<file path="src/rtl/vram_arbiter.sv">
// vram_arbiter
// Shares the single framebuffer VRAM access port between two requesters.
// Port 0 (rasterizer) has priority. Port 1 (host/blitter) is starvation-bounded:
// after MAX_BURST consecutive port-0 grants while port 1 waits, port 1 wins.
// One transaction is outstanding at a time. The winner's request is registered
// toward VRAM and held until vram_ack_i. The bus always idles for one cycle
// between transactions.
//
// Ports:
//   clk, reset_n_i            pixel clock, async active-low reset
//   m{0,1}_sel/wr/mask/addr/data_i   requester request fields
//   m{0,1}_ack_o              completion pulse (combinational from vram_ack_i)
//   m{0,1}_data_o             read data (broadcast of vram_data_i)
//   vram_sel/wr/mask/addr/data_o     registered request to framebuffer
//   vram_ack_i, vram_data_i   framebuffer completion + read data
//   grant_o                   one-hot owner ({m1,m0}), 00 when idle
//   err_spurious_ack_o        sticky: ack seen while no transaction outstanding
module vram_arbiter #(
  parameter int ADDR_WIDTH = 24,
  parameter int DATA_WIDTH = 16,
  parameter int MAX_BURST  = 8
) (
  input  logic                  clk,
  input  logic                  reset_n_i,
  input  logic                  m0_sel_i,
  input  logic                  m0_wr_i,
  input  logic [3:0]            m0_mask_i,
  input  logic [ADDR_WIDTH-1:0] m0_addr_i,
  input  logic [DATA_WIDTH-1:0] m0_data_i,
  output logic                  m0_ack_o,
  output logic [DATA_WIDTH-1:0] m0_data_o,
  input  logic                  m1_sel_i,
  input  logic                  m1_wr_i,
  input  logic [3:0]            m1_mask_i,
  input  logic [ADDR_WIDTH-1:0] m1_addr_i,
  input  logic [DATA_WIDTH-1:0] m1_data_i,
  output logic                  m1_ack_o,
  output logic [DATA_WIDTH-1:0] m1_data_o,
  output logic                  vram_sel_o,
  output logic                  vram_wr_o,
  output logic [3:0]            vram_mask_o,
  output logic [ADDR_WIDTH-1:0] vram_addr_o,
  output logic [DATA_WIDTH-1:0] vram_data_o,
  input  logic                  vram_ack_i,
  input  logic [DATA_WIDTH-1:0] vram_data_i,
  output logic [1:0]            grant_o,
  output logic                  err_spurious_ack_o
);

  localparam int CW = (MAX_BURST < 1) ? 1 : $clog2(MAX_BURST + 1);
  localparam logic [CW-1:0] BURST_MAX = CW'(MAX_BURST);

  typedef enum logic {IDLE, BUSY} state_t;

  typedef struct packed {
    logic                  wr;
    logic [3:0]            mask;
    logic [ADDR_WIDTH-1:0] addr;
    logic [DATA_WIDTH-1:0] data;
  } req_t;

  state_t        state, state_nxt;
  req_t          cur, m0_req, m1_req;
  logic [CW-1:0] burst_cnt, burst_cnt_nxt;
  logic          pick0, pick1, take, busy_ack;
  logic          sel_q, err_q;
  logic [1:0]    grant_q;

  assign m0_req = {m0_wr_i, m0_mask_i, m0_addr_i, m0_data_i};
  assign m1_req = {m1_wr_i, m1_mask_i, m1_addr_i, m1_data_i};

  always_comb begin
    state_nxt     = state;
    burst_cnt_nxt = burst_cnt;
    // port 1 wins when port 0 is quiet or port 0 has used its burst allowance
    pick1 = m1_sel_i && (!m0_sel_i || burst_cnt == BURST_MAX);
    pick0 = m0_sel_i && !pick1;
    take  = (state == IDLE) && (pick0 || pick1);
    case (state)
      IDLE:    if (take)       state_nxt = BUSY;
      BUSY:    if (vram_ack_i) state_nxt = IDLE;
      default:                 state_nxt = IDLE;
    endcase
    // counter only measures how long port 1 has been kept waiting
    if (!m1_sel_i || (take && pick1))
      burst_cnt_nxt = '0;
    else if (take && pick0 && burst_cnt != BURST_MAX)
      burst_cnt_nxt = burst_cnt + CW'(1);
  end

  always_ff @(posedge clk or negedge reset_n_i) begin
    if (!reset_n_i) begin
      state     <= IDLE;
      burst_cnt <= '0;
      cur       <= '0;
      sel_q     <= 1'b0;
      grant_q   <= 2'b00;
      err_q     <= 1'b0;
    end else begin
      state     <= state_nxt;
      burst_cnt <= burst_cnt_nxt;
      if (take) begin
        cur     <= pick1 ? m1_req : m0_req;
        sel_q   <= 1'b1;
        grant_q <= {pick1, pick0};
      end else if (busy_ack) begin
        // address/data stay as last driven; only sel qualifies them
        sel_q   <= 1'b0;
        grant_q <= 2'b00;
      end
      // an ack with nothing outstanding (incl. one arriving after a reset
      // aborted a transaction) is dropped and flagged
      if (state == IDLE && vram_ack_i) err_q <= 1'b1;
    end
  end

  assign busy_ack = (state == BUSY) && vram_ack_i;

  assign vram_sel_o         = sel_q;
  assign vram_wr_o          = cur.wr;
  assign vram_mask_o        = cur.mask;
  assign vram_addr_o        = cur.addr;
  assign vram_data_o        = cur.data;
  assign grant_o            = grant_q;
  assign err_spurious_ack_o = err_q;

  assign m0_ack_o  = busy_ack && grant_q[0];
  assign m1_ack_o  = busy_ack && grant_q[1];
  assign m0_data_o = vram_data_i;
  assign m1_data_o = vram_data_i;

endmodule

</file>
<file path="config.mk">
export PLATFORM = ihp-sg13g2
export DESIGN_NAME = vram_arbiter
export DESIGN_NICKNAME = d
export VERILOG_FILES = /design/src/rtl/vram_arbiter.sv
export SDC_FILE = /design/constraint.sdc
export NUM_CORES = 1
export LEC_CHECK = 0
export ABC_CLOCK_PERIOD_IN_PS = 2200
export BUFFER_PORTS_ARGS = -buffer_cell sg13g2_buf_2
export CORE_MARGIN = 24
export CORE_UTILIZATION = 45
export CTS_BUF_LIST = sg13g2_buf_8
export CTS_CLUSTER_DIAMETER = 80
export DETAILED_ROUTE_END_ITERATION = 16
export GPL_ROUTABILITY_DRIVEN = 0
export HOLD_SLACK_MARGIN = 0.08
export PLACE_DENSITY = 0.82
export SLEW_MARGIN = 20
export SYNTH_ARGS = -nofsm -noshare
export SYNTH_HDL_FRONTEND = slang
export SYNTH_SLANG_ARGS = --single-unit
export TNS_END_PERCENT = 10
</file>
<file path="constraint.sdc">
create_clock -name clk -period 2.2 [get_ports clk]
set_input_delay 0.22 -clock clk [delete_from_list [all_inputs] [get_ports clk]]
set_output_delay 0.22 -clock clk [all_outputs]
set_load 0.01 [all_outputs]
</file>
Word level (Yosys, flattened, before mapping)

Cells that the tools add are included.
Widths: inputs -> output; s select.

Register bits after elaboration: 54
Logic and storage cells: 41

Bitwise operators: 1
$add $sub $neg: 1
Eq/ne operators: 2
Reductions and logical operators: 18
Muxes and demuxes: 10

Operators with widths:

| kind                | count |
|---|---|
| $mux 45             | 1 |
| $logic_and 1x1->1   | 10 |
| $mux 4              | 2 |
| $add 4x1->4 const B | 1 |
| $eq 4x4->1 const B  | 1 |
| $mux 1              | 4 |
| $mux 2              | 2 |
| $ne 4x4->1 const B  | 1 |
| $reduce_bool 2->1   | 2 |
| $logic_not 1->1     | 3 |
| $logic_or 1x1->1    | 3 |
| $pmux 1 s2          | 1 |
| $not 1->1           | 1 |

Logic depth before layout (Yosys ltp)

Gate-level depths: netlist of run 1.

Depth in word-level cells: 11
Mapped depth: 7
Mapped depth without buffers: 4

Least setup slack after synthesis of run 1

Ideal clock, no wire load.

Path type: register to register
Start point: register burst_cnt[3]
End point: register cur (netlist bit vram_addr_o[10])
Arrival: 0.734 ns
Library setup time: 0.122 ns
Stages on the path, launching flop included: 7
Setup slack: 1.344 ns
Path buffers: 2
Cell sequence: dfrbpq_1 nor2b_2 nand3_1 buf_4 buf_8 a22oi_1 o21ai_1

Cells in the longest elaborated chain, start to end: 7

RTL lines:

| element                | line | text |
|---|---|---|
| start, declared        | 64   | `logic [CW-1:0] burst_cnt, burst_cnt_nxt;` |
| start signal, assigned | 101  | `burst_cnt <= burst_cnt_nxt;` |
| $eq 4x4->1 (*)         | 76   | `pick1 = m1_sel_i && (!m0_sel_i \|\| burst_cnt == BURST_MAX);` |
| $logic_or 1x1->1 (*)   | 76   |  |
| $logic_and 1x1->1 (*)  | 76   |  |
| $logic_not 1->1        | 77   | `pick0 = m0_sel_i && !pick1;` |
| $logic_and 1x1->1      | 77   |  |
| $logic_or 1x1->1       | 78   | `take = (state == IDLE) && (pick0 \|\| pick1);` |
| $logic_and 1x1->1      | 78   |  |
| end signal, assigned   | 103  | `cur <= pick1 ? m1_req : m0_req;` |
| end, declared          | 63   | `req_t cur, m0_req, m1_req;` |

Every way passes the cells marked *; elsewhere a longest branch is shown, timed or not.
A chain may end at the register's enable or synchronous reset.

Final worst setup path of run 1

Start point: register burst_cnt[3]
End point: register cur (netlist bit vram_addr_o[19])

Same word-level chain as after synthesis.

==> results of run 1 <==
==> how the worst max path moves through the flow <==
stage,endpoint,slack (ps),cells past startpoint
after CTS,vram_addr_o[12]$_DFFE_PN0P_,880,6
after detailed placement,vram_addr_o[12]$_DFFE_PN0P_,880,6
after global placement,vram_addr_o[9]$_DFFE_PN0P_,970,6
after global routing,vram_addr_o[19]$_DFFE_PN0P_,730,6
final,vram_addr_o[19]$_DFFE_PN0P_,850,6
after floorplan,vram_addr_o[10]$_DFFE_PN0P_,1340,6
==> report_power, final <==
part	switching (mW)	internal [mW]
sequential	0.0678	1.56
combinational	0.227	0.219
clock	0.226	0.304
==> synth_stat cells <==
cell,number,share of area (%)
a21o_1,1,0.25
a21oi_1,7,1.2
a22oi_1,46,9.7
and2_1,50,8.8
buf_1,34,4.8
buf_2,8,1.4
buf_4,3,0.84
buf_8,8,3.7
dfrbpq_1,54,51
inv_1,48,5.1
inv_4,1,0.21
mux2_1,1,0.35
nand2_1,3,0.42
nand2b_1,3,0.53
nand3_1,2,0.35
nand3b_1,2,0.49
nand4_1,1,0.21
nor2_1,4,0.56
nor2_2,1,0.21
nor2b_2,2,0.49
nor3_1,2,0.35
o21ai_1,50,8.8
or2_1,1,0.18
==> logic make-up (layout without fill, tap and decap cells) <==
kind of cell / after synthesis / after routing / share of synthesized area [%]
flip-flops: 54 / 54 / 51.2
AO/OA/AOI/OAI: 104 / 104 / 19.9
multiplexers: 1 / 1 / 0.351
buffers and inverters: 102 / 240 / 15.9
AND/OR/NAND/NOR: 71 / 71 / 12.6
==> layer usage <==
metal   routed length [um]  vias to the layer above  track usage [%]  share of wire, %
Metal1                   -                     1389                -                 -
Metal2                7060                     1237             18.2                53
Metal3                6040                       73             12.2                45
Metal4                 299                        0           0.0568               2.2
Metal5                   0                        -                0                 0
==> worst max-delay path, stage by stage (launching register included) <==
cell and delay (ps):
dfrbpq_1 220, nor2b_2 140, nand3_1 280, buf_1 220, buf_1 180, a22oi_1 120, o21ai_1 60
==> stage by stage <==
stage / setup slack (ps) / power (mW) / hold slack, ps / cell area [um2] / util [%]
after floorplan: 1340 / 1.84 / 291 / 5170 / -
after global placement: 968 / 2.07 / 274 / 6190 / 56.6
after detailed placement: 878 / 2.09 / 275 / 6190 / 56.6
after CTS: 880 / 2.62 / 214 / 6410 / 58.7
after global routing: 731 / 2.71 / 208 / 6410 / 58.7
final: 852 / 2.60 / 222 / 6410 / 58.7
==> state kept, by name, indices dropped and copies added, names as in the netlist <==
register            flops
err_spurious_ack_o      1
state                   1
vram_wr_o               1
burst_cnt               4
grant_o                 2
vram_data_o            16
vram_addr_o            24
vram_mask_o             4
vram_sel_o              1
==> area by class of cell <==
class / count / area (um2) / area share [%]
inverters: 49 / 272 / 4.25
flip-flops and latches: 54 / 2650 / 41.3
repair buffers: 180 / 1570 / 24.5
multi-input cells: 176 / 1700 / 26.5
clock inverters: 2 / 10.9 / 0.170
clock buffers: 9 / 212 / 3.31
==> reports/metrics.csv, run 1 <==
stage,metric,value,unit
critical_path,R2R Path End,vram_addr_o[19]$_DFFE_PN0P_,
critical_path,critical path arrival,1400,ps
sta,Slew Limit Headroom,88.3,%
placement,count of input and output buffers,145,
clock_tree,# resized after CTS,0,
drt,drt via density,5.74,
critical_path,Setup crit end kind,flop,
sta,worst-margin pin slew,294,ps
drt,DR DRC count,0,
sta,fin. max-slew vios,0,
placement,placed cells,459,
power_and_ir_drop,PwrDens,405,nW/um2
synth,post-synth cell types,23,
die,die area,24100,um2
clock_tree,CTS Sinks,54,
grt,first-pass GRT wire length,19900,um
synth,"Seq/Total Area, Yosys",51.2,%
drt,DRT antenna net count,0,
sta,max-fanout violation count,0,
drt,final wirelength,13400,um
drt,average wire per standard cell,28.5,um
min_path,HP Class,primary input to flop,
finish,FILL cells,605,
die,num ports,194,
clock_tree,clk buf depth,2,
critical_path,Setup CP Type,flop to flop,
power_and_ir_drop,VDD IR-drop max,3.71,mV
finish,"commonest non-fill, non-tap cell in the layout",buf_2,
sta,Tcrit/Tclk final,61.3,%
clock_tree,H-tree depth,3,
die,die width,155,um
synth,#FFs+latches synth,54,
grt,aggregate global routing overflow,0,
grt,vias in the first global route,2845,
clock_tree,latest clock arrival within the worst-skew pair,170,ps
finish,nets,581,
finish,diode count,0,
critical_path,Crit. Startpoint,burst_cnt[3]$_DFFE_PN0P_,
clock_tree,TritonCTS Buffers,9,
critical_path,R2R cell count,6,
critical_path,FF-to-FF setup slack,850,ps
sta,Fmax,742,MHz
clock_tree,"Reg clk slew, reported paths",30,ps
critical_path,RR Startpoint,burst_cnt[3]$_DFFE_PN0P_,
run_status,outcome,completed,
sta,Final min period,1350,ps
synth,syn nets,443,
drt,Pre-Repair DR Iteration Count,4,
min_path,worst hold endpoint,vram_addr_o[11]$_DFFE_PN0P_,
finish,Non-Filler Instances,470,
synth,YS warnings,1,
drt,via count,2699,
critical_path,crit-path max FO,8,
clock_tree,TritonCTS clock tree,built,
finish,area grow syn2layout,24.1,%
grt,largest net degree at the start of global routing,9,
clock_tree,post-CTS setup repair buffer count,0,
critical_path,Startpoint Class,flop,
min_path,Worst Hold Depth,3,
sta,RSZ-0062 raised after global routing,false,
run,Max-cap violations,0,
synth,Syn Area/Cell,15.6,um2
clock_tree,Root Driver,buf_8,
sta,setup TNS,0,ps
grt,Total GRT Usage,7.44,%
synth,"Cell Area, Synth",5170,um2
sta,Clock Skews,2.77,ps
die,total core area,10900,um2
finish,layout cell share with drive strength beyond 1,33.8,%
power_and_ir_drop,Pleak,322,nW
critical_path,Worst Path Required,2250,ps
grt,antenna violations before repair,0,
min_path,Hold Crit Start,m1_addr_i[11],
clock_tree,hold_buf cts,0,
sta,"Hold Vio Cnt, Final",0,
die,Well Taps,0,
synth,Syn Inst Count,332,
die,DIE HEIGHT,155,um
placement,post-DP HPWL,11500,um
finish,most frequent cells in the layout,"146 x buf_2, 54 x dfrbpq_1, 50 x and2_1, 50 x inv_1, 50 x o21ai_1",
die,row cnt,27,
sta,Setup-failing EPs final,0,
die,Initial Utilization,47.3,%
drt,DRT iter0 DRCs,164,
Power figures use the tool's default switching activity.
==> run 2, diff against run 1 <==
--- a/config.mk
+++ b/config.mk
@@ -5,7 +5,7 @@
 export SDC_FILE = /design/constraint.sdc
 export NUM_CORES = 1
 export LEC_CHECK = 0
-export ABC_CLOCK_PERIOD_IN_PS = 2200
+export ABC_CLOCK_PERIOD_IN_PS = 1300
 export BUFFER_PORTS_ARGS = -buffer_cell sg13g2_buf_2
 export CORE_MARGIN = 24
 export CORE_UTILIZATION = 45
==> constraint.sdc (replaced) <==
create_clock -name clk -period 1.3 [get_ports clk]
set_input_delay 0.13 -clock clk [delete_from_list [all_inputs] [get_ports clk]]
set_output_delay 0.13 -clock clk [all_outputs]
set_load 0.01 [all_outputs]
==> reports/metrics.csv, run 2 (synthesized netlist as in run 1, its figures left out) <==
stage,metric,value,unit
run_status,outcome,completed,
power_and_ir_drop,PwrDens,679,nW/um2
critical_path,Setup CP Type,flop to flop,
grt,largest net degree at the start of global routing,9,
finish,area taken by multi-input logic gates,1700,um2
die,total core area,10900,um2
placement,count of input and output buffers,145,
drt,average wire per standard cell,28.6,um
die,DIE HEIGHT,155,um
sta,"Hold Vio Cnt, Final",0,
finish,FF+latch area,2650,um2
critical_path,Critical Path Stages,6,
finish,diode count,0,
critical_path,Setup crit end kind,flop,
grt,vias in the first global route,2878,
clock_tree,"Reg clk slew, reported paths",30,ps
drt,Metal3 wire length,6110,um
power_and_ir_drop,VDD IR-drop max,6.94,mV
critical_path,CP Cell Sequence,nor2b_2 -> nand3_1 -> buf_2 -> buf_1 -> a22oi_1 -> o21ai_1,
die,die area,24100,um2
grt,first-pass GRT wire length,20100,um
die,Well Taps,0,
sta,Tcrit/Tclk final,85.2,%
sta,Clock Skews,3.95,ps
clock_tree,post-CTS setup repair buffer count,0,
drt,uppermost routed layer,Metal4,
die,die width,155,um
critical_path,Crit-path slowest cell,dfrbpq_1,
sta,setup TNS,0,ps
die,row cnt,27,
finish,nets,588,
finish,Final Cell Area,6530,um2
min_path,Hold Crit Start,m1_addr_i[3],
sta,Final min period,1110,ps
critical_path,R2R cell count,6,
finish,Non-Filler Instances,477,
critical_path,Startpoint Class,flop,
drt,via count,2673,
drt,DRT iter0 DRCs,152,
sta,fin. max-slew vios,0,
grt,Total GRT Usage,7.56,%
finish,area grow syn2layout,26.3,%
clock_tree,CTS Sinks,54,
clock_tree,TritonCTS Buffers,9,
drt,final wirelength,13600,um
finish,"commonest non-fill, non-tap cell in the layout",buf_2,
drt,wl on Metal2,7210,um
sta,Setup-failing EPs final,0,
finish,max reg flops,24,
placement,post-DP HPWL,11600,um
min_path,Worst Hold Depth,3,
drt,Pre-Repair DR Iteration Count,4,
critical_path,critical path arrival,1150,ps
drt,DRT antenna net count,0,
power_and_ir_drop,Pleak,314,nW
critical_path,Worst Path Required,1340,ps
clock_tree,Root Driver,buf_8,
finish,FILL cells,609,
clock_tree,H-tree depth,3,
placement,placed cells,466,
sta,Fmax,903,MHz
critical_path,crit-path max FO,8,
clock_tree,hold_buf cts,0,
critical_path,crit path buf inv count,2,
sta,worst-margin pin slew,374,ps
critical_path,Crit path max-delay family,buffers and inverters,
drt,drt via density,5.60,
clock_tree,clk buf depth,2,
clock_tree,latest clock arrival within the worst-skew pair,170,ps
sta,max-fanout violation count,0,
critical_path,Crit. Startpoint,burst_cnt[3]$_DFFE_PN0P_,
critical_path,RR Startpoint,burst_cnt[3]$_DFFE_PN0P_,
min_path,HP Class,primary input to flop,
sta,Slew Limit Headroom,85.1,%
clock_tree,TritonCTS clock tree,built,
die,Initial Utilization,47.3,%
sta,RSZ-0062 raised after global routing,false,
placement,Post-DP Area,6310,um2
clock_tree,# resized after CTS,0,
critical_path,crit-path max cell delay,220,ps
grt,antenna violations before repair,0,
grt,aggregate global routing overflow,0,
finish,layout cell share with drive strength beyond 1,35.8,%
drt,DR DRC count,0,
die,num ports,194,
finish,most frequent cells in the layout,"153 x buf_2, 54 x dfrbpq_1, 50 x and2_1, 50 x inv_1, 50 x o21ai_1",
drt,Metal4 WL,317,um
run,Max-cap violations,0,
## run 2: changes by cell type in the layout (fill, tap and decap cells not counted)
cell	delta
buf_1	-5
buf_2	+7
buf_4	+3
buf_8	+2
## run 2: per-layer routing
metal / GRT usage [%] / vias up
Metal1: - / 1405
Metal2: 18.7 / 1194
Metal3: 12.2 / 74
Metal4: 0.0568 / 0
Metal5: 0 / -
## run 2: layout make-up
type / count / area share (%)
flip-flops and latches: 54 / 40.5
multi-input cells: 176 / 26.0
repair buffers: 187 / 25.9
inverters: 49 / 4.17
clock buffers: 9 / 3.25
clock inverters: 2 / 0.167
## run 2: per-stage QoR
stage               util (%)  power [mW]  hold WS, ps  worst slack (ps)
finish                  59.8        4.43          131               193
detailed placement      57.7        3.56          260               132
global placement        57.7        3.53          260               230
floorplan                  -        3.12          217               444
CTS                     59.8        4.46          120               194
global route            59.8        4.62          114              94.0
## run 2: path summary, 6_finish.rpt
| kind | to | slack (ps) |
|---|---|---|
| max | vram_addr_o[4]$_DFFE_PN0P_ | 190 |
| min | vram_addr_o[3]$_DFFE_PN0P_ | 130 |
| max reg2reg | vram_addr_o[4]$_DFFE_PN0P_ | 190 |
| min reg2reg | err_spurious_ack_o$_DFFE_PN0P_ | 300 |
| max in group asynchronous | vram_addr_o[12]$_DFFE_PN0P_ | 660 |
| min in group asynchronous | err_spurious_ack_o$_DFFE_PN0P_ | 180 |
## run 2: worst register-to-register path: stages (launching register included)
cell	delay [ps]
dfrbpq_1	220
nor2b_2	130
nand3_1	120
buf_2	150
buf_1	160
a22oi_1	120
o21ai_1	70
## run 2: where the power goes
part	switching, mW	internal, mW
registers	0.115	2.63
clock network	0.386	0.514
logic	0.392	0.390
total	0.893	3.54
==> run 3, diff against run 2 <==
--- a/config.mk
+++ b/config.mk
@@ -7,14 +7,16 @@
 export LEC_CHECK = 0
 export ABC_CLOCK_PERIOD_IN_PS = 1300
 export BUFFER_PORTS_ARGS = -buffer_cell sg13g2_buf_2
+export CELL_PAD_IN_SITES_DETAIL_PLACEMENT = 1
+export CELL_PAD_IN_SITES_GLOBAL_PLACEMENT = 1
 export CORE_MARGIN = 24
-export CORE_UTILIZATION = 45
+export CORE_UTILIZATION = 34
 export CTS_BUF_LIST = sg13g2_buf_8
 export CTS_CLUSTER_DIAMETER = 80
 export DETAILED_ROUTE_END_ITERATION = 16
 export GPL_ROUTABILITY_DRIVEN = 0
 export HOLD_SLACK_MARGIN = 0.08
-export PLACE_DENSITY = 0.82
+export PLACE_DENSITY_LB_ADDON = 0.1
 export SLEW_MARGIN = 20
 export SYNTH_ARGS = -nofsm -noshare
 export SYNTH_HDL_FRONTEND = slang
==> reports/metrics.csv, run 3 (synthesized netlist as in run 1, its figures left out) <==
stage,metric,value,unit
clock_tree,hold_buf cts,0,
clock_tree,TritonCTS Buffers,9,
power_and_ir_drop,PwrDens,677,nW/um2
critical_path,crit path buf inv count,2,
die,total core area,14400,um2
run_status,outcome,completed,
drt,drt via density,5.50,
critical_path,critical path arrival,1150,ps
finish,nets,593,
sta,Fmax,909,MHz
power_and_ir_drop,Pleak,484,nW
drt,DRT antenna net count,0,
sta,fin. max-slew vios,0,
sta,Setup-failing EPs final,0,
critical_path,Crit path max-delay family,buffers and inverters,
finish,area grow syn2layout,26.9,%
die,num ports,194,
finish,layout cell share with drive strength beyond 1,35.3,%
placement,count of input and output buffers,145,
sta,Clock Skews,3.34,ps
clock_tree,latest clock arrival within the worst-skew pair,170,ps
die,DIE HEIGHT,171,um
finish,most frequent cells in the layout,"153 x buf_2, 54 x dfrbpq_1, 50 x and2_1, 50 x inv_1, 50 x o21ai_1",
power_and_ir_drop,internal power,3.53,mW
sta,RSZ-0062 raised after global routing,false,
sta,Slew Limit Headroom,92.2,%
power_and_ir_drop,combinational power share,17.8,%
die,row cnt,31,
drt,DRT iter0 DRCs,86,
sta,setup TNS,0,ps
clock_tree,H-tree depth,3,
clock_tree,TritonCTS clock tree,built,
power_and_ir_drop,"Power, Total",4.44,mW
drt,final wirelength,14800,um
critical_path,crit-path max cell delay,210,ps
finish,FILL cells,1049,
critical_path,R2R cell count,6,
critical_path,Crit-path slowest cell,dfrbpq_1,
power_and_ir_drop,VDD IR-drop max,8.45,mV
power_and_ir_drop,Clock Power Share,20.4,%
clock_tree,CTS Sinks,54,
sta,"Hold Vio Cnt, Final",0,
grt,first-pass GRT wire length,21700,um
sta,worst-margin pin slew,195,ps
clock_tree,"Reg clk slew, reported paths",30,ps
critical_path,crit-path max FO,8,
die,Initial Utilization,35.9,%
drt,DR DRC count,0,
clock_tree,# resized after CTS,0,
die,Well Taps,0,
sta,max-fanout violation count,0,
grt,Total GRT Usage,6.77,%
power_and_ir_drop,sw frac,20.3,%
critical_path,Worst Path Required,1350,ps
critical_path,Setup CP Type,flop to flop,
grt,aggregate global routing overflow,0,
critical_path,CP Cell Sequence,nor2b_2 -> nand3_1 -> buf_2 -> buf_1 -> a22oi_1 -> o21ai_1,
placement,post-DP HPWL,12500,um
power_and_ir_drop,Seq pwr share,61.8,%
min_path,HP Class,primary input to flop,
sta,final hold slack,131,ps
grt,largest net degree at the start of global routing,9,
die,die area,29300,um2
min_path,Worst Hold Depth,3,
drt,average wire per standard cell,30.6,um
critical_path,Critical Path Stages,6,
die,die width,171,um
clock_tree,Root Driver,buf_8,
critical_path,Setup crit end kind,flop,
finish,diode count,0,
sta,Tcrit/Tclk final,84.7,%
critical_path,Startpoint Class,flop,
run,Max-cap violations,0,
clock_tree,clk buf depth,2,
drt,via count,2651,
grt,antenna violations before repair,0,
finish,max reg flops,24,
grt,vias in the first global route,3001,
finish,"commonest non-fill, non-tap cell in the layout",buf_2,
power_and_ir_drop,total net switching power,0.901,mW
drt,Pre-Repair DR Iteration Count,4,
sta,Final min period,1100,ps
clock_tree,post-CTS setup repair buffer count,0,
-- run 3: cell count changes in the layout (fill, tap and decap cells not counted), sizes merged --
| cell | before | now |
|---|---|---|
| buf | 196 | 201 |
-- run 3: layout make-up --
| class | count | area (um2) | area share (%) |
|---|---|---|---|
| clock buffer | 9 | 212 | 3.24 |
| clock inverter | 2 | 10.9 | 0.166 |
| inverter | 49 | 272 | 4.15 |
| multi-input combinational | 176 | 1700 | 25.9 |
| sequential | 54 | 2650 | 40.3 |
| timing repair buffer | 192 | 1720 | 26.2 |
-- run 3: per-layer routing --
metal | wire, um | up-vias | track usage (%) | part of all wire [%]
Metal5 | 0 | - | 0 | 0
Metal4 | 111 | 0 | 0.0771 | 0.75
Metal3 | 7100 | 19 | 11.5 | 48
Metal2 | 7550 | 1215 | 16.0 | 51
Metal1 | - | 1417 | - | -
-- run 3: power groups by stage --
stage	combinational [mW]	sequential (mW)	clock (mW)
6_report	0.789	2.74	0.905
5_1_grt	0.878	2.77	0.998
4_1_cts	0.805	2.75	0.934
3_5_place_dp	0.808	2.76	0
3_3_place_gp	0.793	2.76	0
2_1_floorplan	0.318	2.80	0
-- run 3: worst min-delay path: stages --
cell and delay, ps:
buf_2 60, inv_1 30, o21ai_1 50
-- run 3: per-stage QoR --
step | instance area (um2) | util [%] | cells | setup slack [ps]
final | 6560 | 45.5 | 482 | 199
after global routing | 6560 | 45.5 | 482 | 96.3
after CTS | 6560 | 45.5 | 482 | 194
after detailed placement | 6330 | 44.0 | 471 | 189
after global placement | 6330 | 44.0 | 471 | 228
after floorplan | 5170 | - | 332 | 444
-- run 3: worst paths after layout --
kind | from | to | slack [ps]
max in group asynchronous | reset_n_i | vram_sel_o$_DFFE_PN0P_ | 710
min in group asynchronous | reset_n_i | vram_addr_o[12]$_DFFE_PN0P_ | 200
hold reg to reg | err_spurious_ack_o$_DFFE_PN0P_ | err_spurious_ack_o$_DFFE_PN0P_ | 280
hold / removal | m1_data_i[11] | vram_data_o[11]$_DFFE_PN0P_ | 130
setup / recovery | burst_cnt[3]$_DFFE_PN0P_ | vram_addr_o[0]$_DFFE_PN0P_ | 200
setup reg to reg | burst_cnt[3]$_DFFE_PN0P_ | vram_addr_o[0]$_DFFE_PN0P_ | 200
